This run uses the IHP SG13G2 PDK with a modified .lib file. The gates' delay, capacitance and power values were changed, so the results differ from those of the original IHP SG13G2. The other PDK files (.lef, .gds, wire RC) are unchanged.

$ cat src/rtl/riscv_pkg.sv
// riscv_pkg: shared RV32 constants and the fetch FIFO entry type.
package riscv_pkg;
  localparam int XLEN = 32;
  localparam logic [XLEN-1:0] NOP = 32'h0000_0013;
  typedef struct packed {
    logic [XLEN-1:0] data;
    logic [XLEN-1:0] pc;
  } fetch_entry_t;
endpackage

$ cat src/rtl/fetch_fifo.sv
// fetch_fifo: circular FIFO with synchronous flush and occupancy count.
module fetch_fifo #(
  parameter int WIDTH = 32,
  parameter int DEPTH = 2,
  localparam int AW = $clog2(DEPTH)
) (
  input  logic             clk,
  input  logic             reset,
  input  logic             i_push,
  input  logic [WIDTH-1:0] i_din,
  input  logic             i_pop,
  input  logic             i_flush,
  output logic [WIDTH-1:0] o_dout,
  output logic [AW:0]      o_count
);
  logic [WIDTH-1:0] r_mem [DEPTH];
  logic [AW-1:0] r_wr, r_rd;
  logic [AW:0] r_count;
  always_ff @(posedge clk)
    if (i_push) r_mem[r_wr] <= i_din;
  always_ff @(posedge clk or posedge reset)
    if (reset) begin
      r_wr <= '0;
      r_rd <= '0;
      r_count <= '0;
    end else if (i_flush) begin
      r_rd <= r_wr;
      r_count <= '0;
    end else begin
      r_wr <= r_wr + AW'(i_push);
      r_rd <= r_rd + AW'(i_pop);
      r_count <= r_count + (AW+1)'(i_push) - (AW+1)'(i_pop);
    end
  assign o_dout = r_mem[r_rd];
  assign o_count = r_count;
endmodule

$ cat src/rtl/fetch_stage.sv
// fetch_stage: credit-based instruction fetch with an in-order address queue
// and discard counting for responses made stale by a flush.
module fetch_stage import riscv_pkg::*; #(
  parameter int DEPTH = 2,
  parameter logic [XLEN-1:0] NOP_INSTR = NOP
) (
  input  logic            clk,
  input  logic            reset,
  input  logic [XLEN-1:0] pc,
  output logic            pc_wen,
  input  logic            flush,
  output logic            imem_req_valid,
  input  logic            imem_req_ready,
  output logic [XLEN-1:0] imem_req_addr,
  input  logic            imem_rsp_valid,
  input  logic [XLEN-1:0] imem_rsp_data,
  output logic            instr_valid,
  output logic [XLEN-1:0] instr,
  output logic [XLEN-1:0] instr_pc,
  input  logic            decode_ready
);
  localparam int CW = $clog2(DEPTH) + 1;
  logic [CW-1:0] w_fifo_cnt, w_aq_cnt, w_credits, r_discard;
  logic [XLEN-1:0] w_rsp_pc;
  fetch_entry_t w_head, w_entry;
  logic w_accept, w_keep, w_pop, w_aq_pop;
  assign w_pop = instr_valid & decode_ready;
  // a head leaving this cycle frees its credit for a same-cycle request
  assign w_credits = w_fifo_cnt + w_aq_cnt - CW'(w_pop);
  assign imem_req_valid = ~reset & ~flush & (w_credits < CW'(DEPTH));
  assign w_accept = imem_req_valid & imem_req_ready;
  assign pc_wen = ~reset & (w_accept | flush);
  assign imem_req_addr = pc;
  assign w_aq_pop = imem_rsp_valid & (w_aq_cnt != '0);
  assign w_keep = w_aq_pop & ~flush & (r_discard == '0);
  assign w_entry = '{data: imem_rsp_data, pc: w_rsp_pc};
  assign instr_valid = w_fifo_cnt != '0;
  assign instr = instr_valid ? w_head.data : NOP_INSTR;
  assign instr_pc = instr_valid ? w_head.pc : '0;
  // every request still in flight after a flush is stale
  always_ff @(posedge clk or posedge reset)
    if (reset) r_discard <= '0;
    else if (flush) r_discard <= w_aq_cnt - CW'(w_aq_pop);
    else if (w_aq_pop && r_discard != '0) r_discard <= r_discard - CW'(1);
  fetch_fifo #(.WIDTH(XLEN), .DEPTH(DEPTH)) u_aq (
    .clk, .reset,
    .i_push(w_accept), .i_din(pc), .i_pop(w_aq_pop), .i_flush(1'b0),
    .o_dout(w_rsp_pc), .o_count(w_aq_cnt)
  );
  fetch_fifo #(.WIDTH($bits(fetch_entry_t)), .DEPTH(DEPTH)) u_iq (
    .clk, .reset,
    .i_push(w_keep), .i_din(w_entry), .i_pop(w_pop), .i_flush(flush),
    .o_dout(w_head), .o_count(w_fifo_cnt)
  );
endmodule

$ cat config.mk
export PLATFORM = ihp-sg13g2
export DESIGN_NAME = fetch_stage
export DESIGN_NICKNAME = d
export VERILOG_FILES = /design/src/rtl/riscv_pkg.sv /design/src/rtl/fetch_fifo.sv /design/src/rtl/fetch_stage.sv
export SDC_FILE = /design/constraint.sdc
export NUM_CORES = 1
export LEC_CHECK = 0
export CAP_MARGIN = 20
export CORE_UTILIZATION = 50
export DETAILED_ROUTE_END_ITERATION = 8
export DONT_BUFFER_PORTS = 1
export LIB_FILES = /design/modified/sg13g2_stdcell_typ_1p20V_25C.lib
export PLACE_DENSITY = 0.79
export REMOVE_ABC_BUFFERS = 1
export SETUP_SLACK_MARGIN = 0.15
export SLEW_MARGIN = 20
export SYNTH_ARGS = -nofsm -noshare
export SYNTH_HDL_FRONTEND = slang
export SYNTH_SLANG_ARGS = --single-unit
$ cat constraint.sdc
create_clock -name clk -period 1.4 [get_ports clk]
set_input_delay 0.28 -clock clk [delete_from_list [all_inputs] [get_ports clk]]
set_output_delay 0.28 -clock clk [all_outputs]
set_load 0.02 [all_outputs]
$ cat ihp-sg13g2_excerpts/config.mk
# Excerpt of ihp-sg13g2/config.mk
# A value set with ?= is a default, which the design's own settings replace.
export DONT_USE_CELLS += \
sg13g2_lgcp_1 \
sg13g2_sighold \
sg13g2_slgcp_1 \
sg13g2_dfrbp_2
export IO_PLACER_V ?= Metal2
export IO_PLACER_H ?= Metal3
export CORE_MARGIN ?= 17.5
export PLACE_DENSITY ?= 0.65
export MIN_ROUTING_LAYER    ?= Metal2
export MAX_ROUTING_LAYER    ?= Metal5
$ cat ihp-sg13g2_excerpts/tech.lef
# Excerpt of ihp-sg13g2/lef/sg13g2_tech.lef
LAYER Metal1
  TYPE ROUTING ;
  DIRECTION HORIZONTAL ;
  PITCH 0.42 ;
  WIDTH 0.16 ;
END Metal1
LAYER Metal2
  TYPE ROUTING ;
  DIRECTION VERTICAL ;
  PITCH 0.48 ;
  WIDTH 0.20 ;
END Metal2
LAYER Metal3
  TYPE ROUTING ;
  DIRECTION HORIZONTAL ;
  PITCH 0.42 ;
  WIDTH 0.20 ;
END Metal3
LAYER Metal4
  TYPE ROUTING ;
  DIRECTION VERTICAL ;
  PITCH 0.48 ;
  WIDTH 0.20 ;
END Metal4
LAYER Metal5
  TYPE ROUTING ;
  DIRECTION HORIZONTAL ;
  PITCH 0.42 ;
  WIDTH 0.20 ;
END Metal5
# Excerpt of ihp-sg13g2/lef/sg13g2_stdcell.lef
SITE CoreSite
  CLASS CORE ;
  SIZE 0.48 BY 3.78 ;
END CoreSite
$ cat ihp-sg13g2_excerpts/setRC.tcl
# Excerpt of ihp-sg13g2/setRC.tcl
# kohm/um and pF/um, for estimates until the routed wires are extracted.
set_layer_rc -layer Metal2 -resistance 2.53519E-03 -capacitance 1.69121E-04
set_layer_rc -layer Metal3 -resistance 1.54329E-03 -capacitance 1.82832E-04
set_layer_rc -layer Metal4 -resistance 6.31424E-04 -capacitance 1.66454E-04
set_layer_rc -layer Metal5 -resistance 6.84051E-04 -capacitance 8.57431E-05
set_wire_rc -signal -resistance 2.07259E-03 -capacitance 1.73072E-04
set_wire_rc -clock -resistance 2.48603E-03 -capacitance 1.44812E-04
$ cat ihp-sg13g2_excerpts/modified/cells.lib
/* modified .lib (not the original values) */
/* An excerpt, not the whole library; the values are the modified ones that the flow read. It holds,
   for a selection of cell families, the type with the most total area after synthesis (run 1). It
   also covers part of the worst setup path after layout (run 1). Delay tables are given for some
   arcs of that path, cut to the rows and columns near its slews and loads. The other tables are
   samples, cut to their first index points. Everything else is left out. */
/* /design/modified/sg13g2_stdcell_typ_1p20V_25C.lib (modified) */
library (sg13g2_stdcell_typ_1p20V_25C) {
  delay_model : table_lookup;
  capacitive_load_unit (1,pf);
  leakage_power_unit : "1pW";
  time_unit : "1ns";
  voltage_unit : "1V";
  nom_voltage : 1.2;
  power_lut_template (POWER_7x7ds1) {
    variable_1 : input_transition_time;
    variable_2 : total_output_net_capacitance;
  }
  lu_table_template (TIMING_DELAY_7x7ds1) {
    variable_1 : input_net_transition;
    variable_2 : total_output_net_capacitance;
  }
  power_lut_template (passive_POWER_7x1ds1) {
    variable_1 : input_transition_time;
  }
  cell (sg13g2_a21oi_1) {
    area : 9.072;
    cell_leakage_power : 62.9624;
    pin (Y) {
      direction : "output";
      function : "!((A1*A2)+B1)";
      internal_power () {
        related_pin : "B1";
        rise_power (POWER_7x7ds1) {
          index_1 ("0.0186, 0.0966, 0.174");
          index_2 ("0.001, 0.0234");
          values ( \
            "0.00171973, 0.00206285", \
            "0.00167415, 0.00187201", \
            "0.00179224, 0.00181331" \
          );
        }
      }
    }
    pin (A1) {
      direction : "input";
      capacitance : 0.00283308;
    }
    pin (A2) {
      direction : "input";
      capacitance : 0.00286652;
    }
    pin (B1) {
      direction : "input";
      capacitance : 0.00270559;
    }
  }
  cell (sg13g2_a21oi_2) {
    area : 14.5152;
    pin (Y) {
      direction : "output";
      function : "!((A1*A2)+B1)";
      timing () {
        related_pin : "A2";
        timing_sense : negative_unate;
        timing_type : combinational;
        cell_rise (TIMING_DELAY_7x7ds1) {
          index_1 ("0.0966, 0.174");
          index_2 ("0.001, 0.0468, 0.078");
          values ( \
            "0.0557695, 0.155388, 0.219612", \
            "0.0671199, 0.175151, 0.240032" \
          );
        }
      }
    }
    pin (A1) {
      direction : "input";
      capacitance : 0.00546426;
    }
    pin (A2) {
      direction : "input";
      capacitance : 0.00571546;
    }
    pin (B1) {
      direction : "input";
      capacitance : 0.0053017;
    }
  }
  cell (sg13g2_and2_1) {
    area : 9.072;
    cell_leakage_power : 86.6943;
    pin (X) {
      direction : "output";
      function : "(A*B)";
      timing () {
        related_pin : "A";
        timing_sense : positive_unate;
        timing_type : combinational;
        cell_rise (TIMING_DELAY_7x7ds1) {
          index_1 ("0.0186, 0.0966");
          index_2 ("0.001, 0.0234, 0.039");
          values ( \
            "0.0490601, 0.0999607, 0.132301", \
            "0.0728805, 0.124501, 0.156785" \
          );
        }
      }
    }
    pin (A) {
      direction : "input";
      capacitance : 0.0021866;
    }
    pin (B) {
      direction : "input";
      capacitance : 0.00218106;
    }
  }
  cell (sg13g2_buf_16) {
    area : 45.36;
    cell_leakage_power : 1454.66;
    pin (X) {
      direction : "output";
      function : "A";
      timing () {
        related_pin : "A";
        timing_sense : positive_unate;
        timing_type : combinational;
        cell_fall (TIMING_DELAY_7x7ds1) {
          index_1 ("0.0186, 0.0966, 0.174");
          index_2 ("0.001, 0.3744");
          values ( \
            "0.0713289, 0.146403", \
            "0.113177, 0.189713", \
            "0.140963, 0.219806" \
          );
        }
      }
    }
    pin (A) {
      direction : "input";
      capacitance : 0.0184139;
    }
  }
  cell (sg13g2_dfrbpq_1) {
    area : 48.9888;
    cell_leakage_power : 561.568;
    pin (Q) {
      direction : "output";
      function : "IQ";
    }
    pin (CLK) {
      direction : "input";
      capacitance : 0.0026035;
      internal_power () {
        rise_power (passive_POWER_7x1ds1) {
          index_1 ("0.0186, 0.0966");
          values ( \
            "0.00994212, 0.00959445" \
          );
        }
      }
    }
    pin (D) {
      direction : "input";
      capacitance : 0.00133444;
    }
    pin (RESET_B) {
      direction : "input";
      capacitance : 0.00478146;
    }
    ff (IQ,IQN) {
      clear : "RESET_B'";
      clocked_on : "CLK";
      next_state : "D";
    }
  }
  cell (sg13g2_dfrbpq_2) {
    area : 50.8032;
    pin (Q) {
      direction : "output";
      function : "IQ";
      timing () {
        related_pin : "CLK";
        timing_sense : non_unate;
        timing_type : rising_edge;
        cell_fall (TIMING_DELAY_7x7ds1) {
          index_1 ("0.0186, 0.0966, 0.174");
          index_2 ("0.001, 0.0468");
          values ( \
            "0.206827, 0.28417", \
            "0.253423, 0.330676", \
            "0.284813, 0.36206" \
          );
        }
      }
    }
    pin (CLK) {
      direction : "input";
      capacitance : 0.00261232;
    }
    pin (D) {
      direction : "input";
      capacitance : 0.00133788;
    }
    pin (RESET_B) {
      direction : "input";
      capacitance : 0.00482288;
    }
    ff (IQ,IQN) {
      clear : "RESET_B'";
      clocked_on : "CLK";
      next_state : "D";
    }
  }
  cell (sg13g2_inv_1) {
    area : 5.4432;
    cell_leakage_power : 56.7029;
    pin (Y) {
      direction : "output";
      function : "!(A)";
      timing () {
        related_pin : "A";
        timing_sense : negative_unate;
        timing_type : combinational;
        cell_rise (TIMING_DELAY_7x7ds1) {
          index_1 ("0.0186, 0.0966, 0.174");
          index_2 ("0.001, 0.0234");
          values ( \
            "0.0222099, 0.0916887", \
            "0.0430201, 0.137569", \
            "0.053416, 0.173912" \
          );
        }
      }
    }
    pin (A) {
      direction : "input";
      capacitance : 0.00223661;
    }
  }
  cell (sg13g2_mux2_1) {
    area : 18.144;
    cell_leakage_power : 160.12;
    pin (X) {
      direction : "output";
      function : "(!S*A0)+(S*A1)";
      timing () {
        related_pin : "A0";
        timing_sense : positive_unate;
        timing_type : combinational;
        cell_rise (TIMING_DELAY_7x7ds1) {
          index_1 ("0.0186, 0.0966");
          index_2 ("0.001, 0.0234, 0.039");
          values ( \
            "0.0629876, 0.119291, 0.154682", \
            "0.0913016, 0.14787, 0.183338" \
          );
        }
      }
      internal_power () {
        related_pin : "S";
        rise_power (POWER_7x7ds1) {
          index_1 ("0.0186, 0.0966");
          index_2 ("0.001, 0.0234, 0.039");
          values ( \
            "0.0058999, 0.00614729, 0.00616517", \
            "0.00584053, 0.00607537, 0.00611333" \
          );
        }
      }
    }
    pin (A0) {
      direction : "input";
      capacitance : 0.00258591;
    }
    pin (A1) {
      direction : "input";
      capacitance : 0.00268269;
    }
    pin (S) {
      direction : "input";
      capacitance : 0.00469679;
    }
  }
  cell (sg13g2_nand2b_1) {
    area : 9.072;
    cell_leakage_power : 111.898;
    pin (Y) {
      direction : "output";
      function : "!(!A_N*B)";
      timing () {
        related_pin : "A_N";
        timing_sense : positive_unate;
        timing_type : combinational;
        cell_fall (TIMING_DELAY_7x7ds1) {
          index_1 ("0.0186, 0.0966");
          index_2 ("0.001, 0.0234");
          values ( \
            "0.0814454, 0.206292", \
            "0.123316, 0.248933" \
          );
        }
      }
    }
    pin (A_N) {
      direction : "input";
      capacitance : 0.00239913;
    }
    pin (B) {
      direction : "input";
      capacitance : 0.00323715;
    }
  }
  cell (sg13g2_nor2_1) {
    area : 7.2576;
    cell_leakage_power : 63.0219;
    pin (Y) {
      direction : "output";
      function : "!(A+B)";
      timing () {
        related_pin : "A";
        timing_sense : negative_unate;
        timing_type : combinational;
        cell_rise (TIMING_DELAY_7x7ds1) {
          index_1 ("0.0186, 0.0966, 0.174");
          index_2 ("0.001, 0.0234, 0.039");
          values ( \
            "0.030622, 0.126229, 0.191768", \
            "0.0478957, 0.148949, 0.214708", \
            "0.0572816, 0.168773, 0.235371" \
          );
        }
      }
    }
    pin (A) {
      direction : "input";
      capacitance : 0.00364882;
    }
    pin (B) {
      direction : "input";
      capacitance : 0.00350287;
    }
  }
  cell (sg13g2_o21ai_1) {
    area : 9.072;
    cell_leakage_power : 87.3816;
    pin (Y) {
      direction : "output";
      function : "!((A1+A2)*B1)";
      timing () {
        related_pin : "A1";
        timing_sense : negative_unate;
        timing_type : combinational;
        cell_rise (TIMING_DELAY_7x7ds1) {
          index_1 ("0.0186, 0.0966, 0.174");
          index_2 ("0.001, 0.0234, 0.039");
          values ( \
            "0.0541416, 0.181138, 0.268097", \
            "0.0772321, 0.207386, 0.294574", \
            "0.092246, 0.22985, 0.317357" \
          );
        }
      }
    }
    pin (A1) {
      direction : "input";
      capacitance : 0.00316926;
    }
    pin (A2) {
      direction : "input";
      capacitance : 0.00314016;
    }
    pin (B1) {
      direction : "input";
      capacitance : 0.00301705;
    }
  }
  cell (sg13g2_or4_1) {
    area : 14.5152;
    cell_leakage_power : 99.2872;
    pin (X) {
      direction : "output";
      function : "(A+B+C+D)";
      timing () {
        related_pin : "A";
        timing_sense : positive_unate;
        timing_type : combinational;
        cell_rise (TIMING_DELAY_7x7ds1) {
          index_1 ("0.0186, 0.0966");
          index_2 ("0.001, 0.0234");
          values ( \
            "0.0520135, 0.105637", \
            "0.0851851, 0.138691" \
          );
        }
      }
    }
    pin (A) {
      direction : "input";
      capacitance : 0.0031313;
    }
    pin (B) {
      direction : "input";
      capacitance : 0.00302155;
    }
    pin (C) {
      direction : "input";
      capacitance : 0.00298191;
    }
    pin (D) {
      direction : "input";
      capacitance : 0.00288257;
    }
  }
  cell (sg13g2_tiehi) {
    area : 7.2576;
    cell_leakage_power : 51.6788;
    pin (L_HI) {
      direction : "output";
      function : "1";
    }
  }
  cell (sg13g2_xnor2_1) {
    area : 14.5152;
    cell_leakage_power : 101.279;
    pin (Y) {
      direction : "output";
      function : "!(A^B)";
      timing () {
        related_pin : "A";
        timing_sense : non_unate;
        timing_type : combinational;
        cell_rise (TIMING_DELAY_7x7ds1) {
          index_1 ("0.0186, 0.0966");
          index_2 ("0.001, 0.0234");
          values ( \
            "0.041341, 0.141675", \
            "0.0622727, 0.166123" \
          );
        }
      }
    }
    pin (A) {
      direction : "input";
      capacitance : 0.00618397;
    }
    pin (B) {
      direction : "input";
      capacitance : 0.00559714;
    }
  }
}
(results with the modified .lib)
### Yosys cells after proc, flatten, opt, wreduce, memory -nomap -nowiden

Memory sizes are Yosys's and may differ from the RTL's.
Index checks and enable logic that the tools add are counted.

| storage, ports and cells | value |
|---|---|
| register bits after elaboration | 10 |
| latch bits | 0 |
| bits in writable memories | 192 |
| ROM bits | 0 |
| word-level logic and storage cells | 49 |
| memories | 2 |

| operators by class | value |
|---|---|
| add/sub/neg operators | 12 |
| multiply operators | 0 |
| divide/modulo/power cells | 0 |
| $lt $le $gt $ge | 1 |
| equal/unequal tests | 0 |
| shifts and indexed selects | 0 |
| mux-type cells | 10 |
| bitwise gates (word level) | 11 |
| reduce and logical (&&, ||, !) cells | 6 |

Memories:

| memory | depth | bits a word | rd ports | clocked after memory_dff | wr ports | line | RTL |
|---|---|---|---|---|---|---|---|
| u_iq.r_mem | 2 | 64 | 1 | 0 | 1 | fetch_fifo.sv:16 | `logic [WIDTH-1:0] r_mem [DEPTH];` |
| u_aq.r_mem | 2 | 32 | 1 | 0 | 1 | fetch_fifo.sv:16 |  |

Operators with widths:

| cell | count |
|---|---|
| 2-to-1 mux 32 bit | 2 |
| AND 1 bit | 8 |
| nonzero test 2 bit | 4 |
| subtractor 2 x 1 -> 2 bit | 4 |
| 2-to-1 mux 2 bit | 3 |
| 2-to-1 mux 1 bit | 5 |
| adder 1 bit | 4 |
| adder 2 x 1 -> 2 bit | 2 |
| adder 2 bit | 1 |
| logical NOT 2 bit | 1 |
| < comparator 2 bit (second input constant) | 1 |
| inverter 1 bit | 2 |
| subtractor 2 x 1 -> 2 bit (second input constant) | 1 |
| logical AND 1 bit | 1 |
| OR 1 bit | 1 |

### Logic depth before layout (Yosys ltp)

Gate-level depths: netlist (run 1).

| logic depth | value |
|---|---|
| depth in word-level cells | 8 |
| depth in mapped cells | 10 |
| depth with buffers taken out | 5 |

### Cells and area by module

Synthesis (run 1) repeated with hierarchy kept, for this count alone.

| unflattened totals | value |
|---|---|
| cell total of the unflattened synthesis | 700 |
| area total of the unflattened synthesis | 17,508.9 um2 |

By module, submodules not included:

| module | instances | cells each | area an instance (um2) |
|---|---|---|---|
| fetch_fifo at u_iq | 1 | 363 | 10,706.7 |
| fetch_fifo at u_aq | 1 | 192 | 5,443.2 |
| fetch_stage | 1 | 145 | 1,359.0 |

### Least setup slack after synthesis (run 1)

No wires, ideal clock.

| path | value |
|---|---|
| kind | input to register |
| from | input decode_ready |
| to | memory u_aq.r_mem[2][0] (netlist: u_aq.r_mem[1][0]) |
| setup time | 0.144 ns |
| arrival time | 1.062 ns |
| data required time | 1.256 ns |
| slack | 0.194 ns |
| stages on the path | 8 |
| cells stage by stage | inv_1 o21ai_1 a221oi_1 buf_4 mux2_2 buf_16 buf_16 mux2_1 |

| on the way | value |
|---|---|
| word-level cells in the longest chain between the ends | 7 |

RTL lines:

| what | line | RTL |
|---|---|---|
| start: declaration | fetch_stage.sv:20 | `input logic decode_ready` |
| AND 1 bit | fetch_stage.sv:27 | `assign w_pop = instr_valid & decode_ready;` |
| subtractor 2 x 1 -> 2 bit | fetch_stage.sv:29 | `assign w_credits = w_fifo_cnt + w_aq_cnt - CW'(w_pop);` |
| < comparator 2 bit | fetch_stage.sv:30 | `assign imem_req_valid = ~reset & ~flush & (w_credits < CW'(DEPTH));` |
| AND 1 bit | fetch_stage.sv:30 |  |
| AND 1 bit | fetch_stage.sv:31 | `assign w_accept = imem_req_valid & imem_req_ready;` |
| 2-to-1 mux 1 bit | fetch_fifo.sv:20 | `if (i_push) r_mem[r_wr] <= i_din;` |
| 2-to-1 mux 1 bit (implied by the code) | fetch_fifo.sv:20 |  |
| end: declaration | fetch_fifo.sv:16 |  |

Every way passes these cells.

### Worst setup path in the final report (run 1)

| path | value |
|---|---|
| from | register u_iq.r_rd |
| to | output instr[16] |

| on the way | value |
|---|---|
| word-level cells in the longest chain between the ends | 2 |

RTL lines:

| what | line | RTL |
|---|---|---|
| start: declaration | fetch_fifo.sv:17 | `logic [AW-1:0] r_wr, r_rd;` |
| start signal: assignment | fetch_fifo.sv:27 | `r_rd <= r_wr;` |
| start signal: assignment | fetch_fifo.sv:31 | `r_rd <= r_rd + AW'(i_pop);` |
| memory (2 x 64 bit) | -- |  |
| 2-to-1 mux 32 bit | fetch_stage.sv:38 | `assign instr = instr_valid ? w_head.data : NOP_INSTR;` |
| end: declaration | fetch_stage.sv:18 | `output logic [XLEN-1:0] instr,` |

Every way passes these cells.

### The excerpt's cells in the synthesized netlist (run 1)

Cells by type:

| library cell | count | area (um2) |
|---|---|---|
| dfrbpq_1 | 202 | 9,895.7 |
| mux2_1 | 129 | 2,340.6 |
| a21oi_1 | 154 | 1,397.1 |
| nand2b_1 | 66 | 598.8 |
| buf_16 | 12 | 544.3 |
| nor2_1 | 73 | 529.8 |
| o21ai_1 | 10 | 90.7 |
| a21oi_2 | 5 | 72.6 |
| xnor2_1 | 5 | 72.6 |
| inv_1 | 6 | 32.7 |
| and2_1 | 2 | 18.1 |
| or4_1 | 1 | 14.5 |
| tiehi | 1 | 7.3 |
| other types (18) | 218 | 2,110.1 |
| all cells | 884 | 17,724.9 |

### Worst setup path after layout (run 1), arc by arc

Extracted parasitics: loads include the wires, and delays are computed at the effective capacitance, not at the whole load.

| start of the path | value |
|---|---|
| kind | register to output |
| launch clock arrival | 0.3529 ns |

Arcs:

| library cell | pins | edge in and out | input wire delay (ns) | input slew (ns) | fanout | output load (pF) | cell delay (ns) | arrival at the output (ns) |
|---|---|---|---|---|---|---|---|---|
| dfrbpq_2 | CLK->Q | rise->fall | 0.0000 | 0.0299 | 3 | 0.0295 | 0.2612 | 0.6141 |
| buf_16 | A->X | fall->fall | 0.0007 | 0.0716 | 7 | 0.1219 | 0.1222 | 0.7371 |
| buf_16 | A->X | fall->fall | 0.0044 | 0.0450 | 6 | 0.0998 | 0.1047 | 0.8462 |
| buf_16 | A->X | fall->fall | 0.0024 | 0.0388 | 3 | 0.0186 | 0.0857 | 0.9343 |
| nand2b_1 | A_N->Y | fall->fall | 0.0004 | 0.0228 | 1 | 0.0179 | 0.1778 | 1.1125 |
| a21oi_2 | A2->Y | fall->rise | 0.0005 | 0.1522 | 1 | 0.0348 | 0.1412 | 1.2542 |

| at the end point | value |
|---|---|
| arrival time | 1.2553 ns |
| data required time | 1.1200 ns |
| slack | -0.1353 ns |

(results with the modified .lib)
==> impl_metrics.csv, run 1 <==
group,metric,value,unit
die,core-area,34800,um^2
critical_path,start_kind,"register",
detailed_routing,final_antenna_net_count,0,
yosys,synthDistinctLibCells,31,
pwr,irDropWorstVdd,14.3,mV
critical_path,crit_fanout,7,
final_layout,nets,1232,
critical_path,required,1.12,ns
grt,grt_overflow,0,
yosys,synthTopCellsByArea,"dfrbpq_1 56%, mux2_1 13%, a21oi_1 7.9%, nand2b_1 3.4%, buf_16 3.1%",
detailed_routing,vias_per_cell,5.56,
timing,fmax,651,MHz
placement,dp.cells,1086,
status,status,"complete, but fails checks",
grt,grt_max_degree,9,
pwr,p_seq_share,52.1,%
final_layout,regArea,9900,um^2
pwr,swShare,23.3,%
clocking,cts_max_level,2,
placement,placed_area,18700,um^2
pwr,p_leak,868,nW
timing,worst_slew_pin_slew,0.217,ns
final_layout,fin_cells,1163,
grt,grt_use_total,8.09,%
yosys,yosys.area.top_type,"dfrbpq_1",
detailed_routing,vias,6462,
flow_run,cap_violations,0,
pwr,totalPowerFinal,22.3,mW
timing,drv_fanout,0,
die,ios,169,
die,fp.dieW,223,um
yosys,synth.top_cells.by_count,"202 x dfrbpq_1, 154 x a21oi_1, 129 x mux2_1, 73 x nand2_1, 73 x nor2_1",
die,nWellTaps,0,
timing,maxSlewHeadroom,91.3,%
timing,finClkSkew,0.00910,ns
timing,rsz0062_at_grt,"yes",
final_layout,area_delta_synth_final,34.2,%
detailed_routing,firstDrtPassIters,4,
final_layout,design_area,23800,um^2
clocking,clk_pin_slew,0.03,ns
clocking,cts-root-buf,"buf_8",
yosys,synth_warnings,1,
final_layout,diodes,0,
detailed_routing,drc,0,
timing,final-setup-viol-count,123,
pwr,p_comb_share,24.3,%
yosys,synthMostInstantiatedCell,"dfrbpq_1",
detailed_routing,wl_per_cell,28.5,um
timing,layout_min_cycle_time,1.54,ns
clocking,insertion_delay,0.36,ns
timing,finalHoldViolations,0,
hold_path,hold_class,"input pin to register",
timing,fin_crit_sh,110,%
pwr,power.net_switching,5.19,mW
pwr,powerDensity,938,nW/um^2
die,die_height,223,um
final_layout,drive_above_1_share,28.8,%
final_layout,multiInputGateArea,7090,um^2
placement,place.gp.congestion,0.518,
clocking,cts_tree,"done",
yosys,synth_ff_type,"dfrbpq_1",
critical_path,cp.arrival,1.26,ns
die,die_area,49900,um^2
placement,dp_hpwl,22400,um
pwr,p_int,17.1,mW
yosys,syn_area,17700,um^2
timing,slew_viol_final,0,
placement,port_buffers,0,
pwr,p_clk_share,23.6,%
grt,grt_first_pass_wirelength,47600,um
clocking,numCtsBuffers,31,
yosys,avgSynthCellArea,20.1,um^2
detailed_routing,drtIter0Drc,277,
die,rows,49,
critical_path,worstSetupPathType,"register to output pin",
grt,antenna_found_initial,0,
critical_path,worstSetupEndpointType,"output pin",
critical_path,rrSetupSlack,-0.04,ns
detailed_routing,routed_wl,33200,um
yosys,synth_top_area_share,55.8,%
yosys,synth_seq_cells,202,
timing,finalSetupTns,-3.33,ns
status,violations,"negative setup slack",
grt,grt_pass1_vias,6804,
die,initial_core_util,51.0,%
clocking,cts.sinks,202,
clocking,clockBufferDepth,3,
final_layout,fill_cells,1439,
yosys,yosysSeqAreaShare,55.8,%
timing,fin_ws,-0.135,ns
yosys,syn_inst,884,
[power by group through the flow]
stage,sequential (mW),combinational (mW),clock [mW]
3_5_place_dp,11.5,3.38,0
2_1_floorplan,11.4,2.40,0
5_1_grt,11.8,5.89,5.54
6_report,11.6,5.42,5.26
4_1_cts,11.5,4.13,5.31
3_3_place_gp,11.4,3.26,0
[metrics by stage]
| stage | setup WS, ns | util, % | hold WS (ns) |
|---|---|---|---|
| finish | -0.135 | 68.4 | 0.0313 |
| global route | -0.219 | 68.4 | -0.00298 |
| CTS | -0.0908 | 62.4 | 0.0138 |
| detailed placement | 0.0495 | 53.9 | 0.314 |
| global placement | 0.0920 | 53.9 | 0.311 |
| floorplan | -0.921 | - | 0.303 |
[flip-flops by register name, summed over array words and instances, names as in the netlist, 2 cells and up]
signal,flops
u_aq.r_mem,64
u_aq.o_count,2
u_iq.o_count,2
u_iq.r_mem,128
r_discard,2
[path summary, 6_finish.rpt]
check	start	to	cells past startpoint
max in group asynchronous	reset	u_iq.o_count[1]	3
min in group asynchronous	reset	u_aq.r_wr	1
min	flush	r_discard[0]	2
min reg2reg	u_iq.r_mem[1][7]	u_iq.r_mem[1][7]	2
max	u_iq.r_rd	instr[16]	5
max reg2reg	u_aq.o_count[0]	u_aq.r_mem[1][21]	10
[cell type report]
type / count / area share [%]
timing repair buffer: 152 / 16.6
sequential: 202 / 41.6
clock inverter: 1 / 0.0763
multi-input combinational: 577 / 29.8
tie: 192 / 5.86
inverter: 6 / 0.198
clock buffer: 33 / 5.84
[layer usage]
metal	vias to the layer above	share of wire (%)	track usage, %	wire [um]
Metal1	3477	-	-	-
Metal2	2901	57	20.3	18800
Metal3	84	42	12.9	14100
Metal4	0	1.0	0.00872	344
Metal5	-	0	0	0
[timing repair]
action / CTS / global route
pin swaps: 53 / 28
hold endpoints to repair: 4 / 0
hold buffers: 1 / 0
setup buffers: 27 / 15
endpoints found under the setup margin: 151 / 248
gates resized for setup: 204 / 208
[layout by cell type (no fill, tap or decap)]
master         count
dfrbpq_1         198
nor2_1            19
nand2_2            8
inv_1              4
nand2b_2           1
buf_2             14
a21oi_1           48
or2_1              1
inv_8              2
nand2b_1          65
buf_4              7
buf_8             43
or3_1              1
mux2_2             2
and2_1             2
nor3_1             2
xor2_1             1
buf_16            84
mux4_1             1
nand3_1            5
dfrbpq_2           4
buf_1             36
xnor2_1            5
nand3b_1           2
inv_2              1
nor2b_2            1
nor2b_1           36
a21oi_2          111
o21ai_1           10
dlygate4sd3_1      1
nand2_1           66
a21o_1             2
nor2_2            57
a221oi_1           1
tiehi            192
mux2_1           129
or4_1              1
[cell families after synthesis]
logic type	after synthesis	synth area share [%]
buffers and inverters	104	8.66
XOR/XNOR	6	0.491
AO/OA/AOI/OAI	172	9.03
other	1	0.0409
multiplexers	132	13.6
AND/OR/NAND/NOR	267	12.3
flip-flops	202	55.8
[worst max-delay path, stage by stage (launching register included)]
cell	delay [ns]
dfrbpq_2	0.26
buf_16	0.12
buf_16	0.10
buf_16	0.09
nand2b_1	0.18
a21oi_2	0.14
No activity file was read; power rests on OpenSTA's default activity.
==> run 2, diff against run 1 <==
--- a/config.mk
+++ b/config.mk
@@ -10,6 +10,7 @@
 export DETAILED_ROUTE_END_ITERATION = 8
 export DONT_BUFFER_PORTS = 1
 export LIB_FILES = /design/modified/sg13g2_stdcell_typ_1p20V_25C.lib
+export MAX_ROUTING_LAYER = Metal4
 export PLACE_DENSITY = 0.79
 export REMOVE_ABC_BUFFERS = 1
 export SETUP_SLACK_MARGIN = 0.15
==> constraint.sdc (replaced) <==
create_clock -name clk -period 1.8 [get_ports clk]
set_input_delay 0.36 -clock clk [delete_from_list [all_inputs] [get_ports clk]]
set_output_delay 0.36 -clock clk [all_outputs]
set_load 0.02 [all_outputs]
(results with the modified .lib)
==> run 2 against run 1 <==
Net effect: the run now ends clean; combinational power fell by 50%; first-iteration DRC count fell by 8.3%; utilization fell by 10 points; worst hold slack improved by 0.034 ns; critical path depth fell by 1; total power fell by 30%; global-route usage rose by 2.7 points; register-to-register slack improved by 0.33 ns; design area fell by 15%; wire length fell by 12%; die area did not move; sequential power fell by 23%; critical path type unchanged; highest routed layer unchanged.
==> impl_metrics.csv, run 2 (same netlist as run 1, synthesis figures left out) <==
group,metric,value,unit
status,status,"completed",
clocking,cts_max_level,2,
timing,fin_crit_sh,87.3,%
detailed_routing,wl_per_cell,26.1,um
detailed_routing,wl_metal3,13400,um
critical_path,cp_top_family,"buffers and inverters",
critical_path,crit_fanout,8,
detailed_routing,drtIter0Drc,254,
placement,dp_hpwl,22900,um
final_layout,largest_reg_flops,128,
placement,dp_slack,0.0713,ns
critical_path,r2r-end,"u_iq.r_mem[0][10]",
timing,finClkSkew,0.00594,ns
timing,finalHoldViolations,0,
die,fp.dieW,223,um
clocking,clk_pin_slew,0.03,ns
grt,metal2_usage,18.8,%
die,die_height,223,um
detailed_routing,drc,0,
detailed_routing,vias,6090,
die,core-area,34800,um^2
grt,grt_use_total,10.8,%
critical_path,cp_cell_sequence,"buf_8 -> buf_1 -> nand2b_1 -> a21oi_1",
clocking,postCtsHoldBufs,0,
detailed_routing,wl_metal2,15700,um
detailed_routing,vias_per_cell,5.42,
timing,layout_min_cycle_time,1.57,ns
timing,fmax,636,MHz
clocking,insertion_delay,0.35,ns
clocking,cts-root-buf,"buf_8",
detailed_routing,final_antenna_net_count,0,
grt,grt_first_pass_wirelength,45400,um
placement,dp.cells,1082,
final_layout,drive_above_1_share,10.5,%
critical_path,path_depth,4,
die,die_area,49900,um^2
critical_path,critical_path.startpoint,"u_iq.r_rd",
die,ios,169,
grt,grtUsagemetal4,0.0174,%
clocking,clockBufferDepth,3,
critical_path,cp.arrival,1.21,ns
timing,fin_ws,0.229,ns
final_layout,layout.cells.most_common_list,"199 x dfrbpq_1, 192 x tiehi, 130 x a21oi_1, 129 x mux2_1, 73 x nand2_1",
detailed_routing,firstDrtPassIters,4,
grt,grt-busiest-layer,"Metal2",
timing,drv_fanout,0,
critical_path,cp.buffers_inverters,2,
final_layout,nets,1192,
timing,final-setup-viol-count,0,
final_layout,area_delta_synth_final,14.0,%
clocking,numCtsBuffers,31,
critical_path,reg2reg_depth,7,
critical_path,worstSetupPathType,"register to output pin",
detailed_routing,route.metal4.wl,181,um
final_layout,fill_cells,1756,
grt,grt_overflow,0,
critical_path,cpPeakStageDelay,0.25,ns
final_layout,multiInputGateArea,6420,um^2
grt,antenna_found_initial,0,
grt,grt_max_degree,12,
placement,port_buffers,0,
flow_run,cap_violations,0,
critical_path,required,1.44,ns
timing,worst_slew_pin_slew,0.267,ns
critical_path,cp_slowest_cell,"dfrbpq_2",
critical_path,worstSetupEndpointType,"output pin",
timing,slew_viol_final,0,
grt,grt_util_metal3,12.9,%
timing,rsz0062_at_grt,"yes",
critical_path,start_kind,"register",
final_layout,layout_commonest_cell,"dfrbpq_1",
critical_path,crit_end,"instr_pc[10]",
pwr,powerDensity,778,nW/um^2
final_layout,regArea,9900,um^2
placement,place.gp.congestion,0.666,
final_layout,reg.largest.list,"u_iq.r_mem x128, u_aq.r_mem x64",
detailed_routing,routed_wl,29300,um
final_layout,fin_cells,1123,
critical_path,r2r-start,"u_aq.o_count[1]",
timing,maxSlewHeadroom,89.4,%
die,nWellTaps,0,
final_layout,diodes,0,
clocking,cts_tree,"done",
die,rows,49,
pwr,p_leak,944,nW
hold_path,hold_class,"input pin to register",
pwr,irDropWorstVdd,16.8,mV
grt,grt_pass1_vias,6498,
die,initial_core_util,51.0,%
critical_path,rrSetupSlack,0.29,ns
final_layout,regMostFlops,"u_iq.r_mem",
clocking,cts.sinks,202,
[run 2: cell types whose count changed in the layout (fill, tap and decap cells not counted), moves of 13 or more]
cell / previous run / this run
a21oi_1: 48 / 130
a21oi_2: 111 / 29
buf_16: 84 / 28
nor2_1: 19 / 72
nor2_2: 57 / 4
buf_1: 36 / 69
buf_8: 43 / 12
buf_2: 14 / 27
[run 2: cell type report]
| cell class | instances | area share, % |
|---|---|---|
| inverters | 6 | 0.171 |
| tie cells | 192 | 6.90 |
| flip-flops and latches | 202 | 49.0 |
| multi-input cells | 577 | 31.8 |
| clock buffers | 33 | 6.87 |
| clock inverters | 1 | 0.0898 |
| repair buffers | 112 | 5.16 |
[run 2: stage by stage]
stage	hold WS [ns]	util (%)	setup TNS (ns)	total power [mW]	area (um^2)
2_1_floorplan	0.303	-	-41.35	10.7	17600
3_5_place_dp	0.314	53.2	0	11.5	18500
4_1_cts	0.0511	57.5	0	15.7	20000
6_report	0.0650	58.1	0	15.7	20200
3_3_place_gp	0.311	53.1	0	11.3	18500
5_1_grt	0.0379	58.1	0	16.5	20200
[run 2: where the power goes]
part           switching [mW]  internal (mW)
Sequential              0.755           8.14
Clock                    1.28           2.80
Combinational            1.40           1.33
[run 2: layer usage]
metal / up-vias / share of wire, %
Metal5: - / 0
Metal4: 0 / 0.62
Metal3: 39 / 46
Metal2: 2661 / 54
Metal1: 3390 / -
[run 2: repair_timing]
action | in CTS | in global routing
resized for setup | 29 | 33
setup endpoints to repair | 52 | 73
pin swaps | 2 | 8
setup buffers | 2 | 5
[run 2: worst min-delay path by stage]
stage,from,end,slack [ns],depth (start not counted)
2_1_floorplan,u_iq.r_mem[1][0],u_iq.r_mem[1][0],0.30,2
3_3_place_gp,u_iq.r_mem[1][28],u_iq.r_mem[1][28],0.31,2
3_5_place_dp,u_iq.r_mem[1][4],u_iq.r_mem[1][4],0.31,2
4_1_cts,flush,u_iq.o_count[0],0.05,1
5_1_grt,flush,u_iq.o_count[1],0.04,1
6_report,flush,u_iq.o_count[0],0.06,1
==> run 3, diff against run 2 <==
--- a/config.mk
+++ b/config.mk
@@ -17,4 +17,5 @@
 export SLEW_MARGIN = 20
 export SYNTH_ARGS = -nofsm -noshare
 export SYNTH_HDL_FRONTEND = slang
+export SYNTH_HIERARCHICAL = 1
 export SYNTH_SLANG_ARGS = --single-unit
(results with the modified .lib)
==> run 3 against run 2 <==
Net effect: maximum frequency up 0.43%; via count down 17%; global-route usage down 0.87 points; largest cell class unchanged; highest routed layer unchanged.
==> impl_metrics.csv, run 3 <==
group,metric,value,unit
status,status,"completed",
yosys,synth_warnings,5,
die,core-area,34600,um^2
grt,antenna_found_initial,0,
placement,port_buffers,0,
clocking,numCtsBuffers,31,
detailed_routing,wl_metal3,12900,um
pwr,powerDensity,806,nW/um^2
placement,dp_hpwl,20700,um
detailed_routing,drtIter0Drc,159,
critical_path,required,1.44,ns
final_layout,drive_above_1_share,9.08,%
placement,place.gp.congestion,0.614,
detailed_routing,vias_per_cell,5.43,
final_layout,regMostFlops,"u_iq/r_mem",
yosys,syn_area,17500,um^2
hold_path,hold_class,"input pin to register",
timing,maxSlewHeadroom,89.0,%
flow_run,cap_violations,0,
detailed_routing,routed_wl,26600,um
timing,fin_ws,0.236,ns
final_layout,reg.largest.list,"u_iq/r_mem x128, u_aq/r_mem x64",
detailed_routing,firstDrtPassIters,4,
yosys,synth_ff_type,"dfrbpq_1",
die,fp.dieW,222,um
pwr,p_leak,942,nW
critical_path,start_kind,"register",
yosys,synthMostInstantiatedCell,"mux2_1",
clocking,postCtsHoldBufs,0,
grt,grt_overflow,0,
yosys,synth_top_area_share,56.5,%
die,die_area,49300,um^2
critical_path,crit_fanout,6,
yosys,synthTopCellsByArea,"dfrbpq_1 57%, mux2_1 29%, and2_1 3.2%, buf_8 1.9%, buf_16 1.8%",
grt,grt_use_total,9.88,%
timing,worst_slew_pin_slew,0.276,ns
yosys,yosysSeqAreaShare,56.5,%
die,die_height,222,um
final_layout,layout_commonest_cell,"mux2_1",
placement,dp_slack,0.192,ns
critical_path,worstSetupPathType,"register to output pin",
clocking,cts_max_level,2,
final_layout,regArea,9900,um^2
yosys,yosys.area.top_type,"dfrbpq_1",
timing,fin_crit_sh,86.9,%
die,initial_core_util,50.6,%
final_layout,fill_cells,1690,
clocking,cts_tree,"done",
detailed_routing,wl_metal2,13500,um
critical_path,rrSetupSlack,0.26,ns
yosys,synth_seq_cells,202,
clocking,clockBufferDepth,3,
grt,grt_pass1_vias,5747,
critical_path,cp.arrival,1.20,ns
clocking,cts.sinks,202,
final_layout,layout.cells.most_common_list,"284 x mux2_1, 198 x dfrbpq_1, 192 x tiehi, 62 x and2_1, 44 x buf_1",
timing,final-setup-viol-count,0,
timing,finClkSkew,0.0119,ns
yosys,avgSynthCellArea,25.0,um^2
detailed_routing,route.metal4.wl,217,um
yosys,synth.top_cells.by_count,"284 x mux2_1, 202 x dfrbpq_1, 62 x and2_1, 34 x buf_1",
timing,finalSetupTns,0,ns
final_layout,nets,1005,
grt,grt_max_degree,17,
critical_path,worstSetupEndpointType,"output pin",
clocking,cts-root-buf,"buf_8",
final_layout,multiInputGateArea,6510,um^2
final_layout,largest_reg_flops,128,
timing,holdWs,0.0576,ns
clocking,insertion_delay,0.35,ns
timing,slew_viol_final,0,
timing,drv_fanout,0,
timing,layout_min_cycle_time,1.56,ns
detailed_routing,drc,0,
final_layout,diodes,0,
die,rows,49,
yosys,synthDistinctLibCells,32,
final_layout,area_delta_synth_final,15.4,%
detailed_routing,vias,5078,
detailed_routing,final_antenna_net_count,0,
timing,finalHoldViolations,0,
clocking,clk_pin_slew,0.03,ns
die,nWellTaps,0,
die,ios,169,
detailed_routing,wl_per_cell,28.4,um
pwr,irDropWorstVdd,7.48,mV
grt,grt_first_pass_wirelength,40500,um
timing,fmax,639,MHz
yosys,syn_inst,700,
timing,rsz0062_at_grt,"no",
## run 3: changes by cell type in the layout (fill, tap and decap cells not counted), sizes merged, moves of 3 or more
cell / delta
mux2: +160
a21oi: -155
nand2: -67
nor2: -67
and2: +60
nand2b: -60
buf: -34
nor2b: -30
tielo: +6
o21ai: -4
nand3: -3
## run 3: metal layers
metal / track usage [%] / share of wire (%) / vias to the layer above
Metal3: 12.3 / 48 / 35
Metal1: - / - / 2852
Metal5: - / 0 / -
Metal4: 0.0178 / 0.81 / 0
Metal2: 16.7 / 51 / 2191
## run 3: worst paths after layout
kind,from,endpoint,cells after the start
hold / removal,flush,u_iq/o_count[0],1
max in group asynchronous,reset,u_aq/r_wr,1
hold reg to reg,u_iq/r_mem[0][1],u_iq/r_mem[0][1],1
min in group asynchronous,reset,r_discard[1],1
setup / recovery,u_aq/o_count[0],pc_wen,4
setup reg to reg,u_aq/o_count[0],u_aq/r_mem[0][8],7
## run 3: logic make-up after synthesis
group / after synthesis / share of synthesized area (%)
xor gates and xnor gates: 8 / 0.663
DFF: 202 / 56.5
buffers and inverters: 78 / 6.22
and+or+nand+nor: 104 / 5.45
AOI/OAI and AO/OA: 14 / 0.797
other: 3 / 0.124
muxes: 291 / 30.2
## run 3: power breakdown
part	switching, mW	internal, mW
logic	1.62	1.97
clock network	1.27	2.80
registers	0.646	7.99
total	3.54	12.8
## run 3: cell type report
type | instances | area share, %
sequential | 202 | 49.0
multi-input combinational | 417 | 32.2
tie | 198 | 7.11
clock buffer | 33 | 6.87
timing repair buffer | 78 | 4.50
inverter | 7 | 0.189
clock inverter | 1 | 0.0898
## run 3: through the flow
stage / utilization [%] / instances / cell area, um^2 / total power, mW
6_report: 58.4 / 936 / 20200 / 16.3
5_1_grt: 58.4 / 936 / 20200 / 17.1
4_1_cts: 58.2 / 930 / 20100 / 16.4
3_5_place_dp: 53.9 / 894 / 18600 / 12.2
3_3_place_gp: 53.9 / 894 / 18600 / 12.1
2_1_floorplan: - / 824 / 17900 / 11.1
## run 3: what timing repair did
action / 4_1_cts / 5_1_grt
setup buffers: 2 / 6
pin swaps: 0 / 2
gates resized for setup: 10 / 4
setup endpoints to repair: 65 / 93
## run 3: worst max-delay path, cell delays in order (launching register included)
cell and delay, ns:
dfrbpq_2 0.27, nor2b_2 0.09, mux2_2 0.15, nand4_1 0.07, nand3b_1 0.27
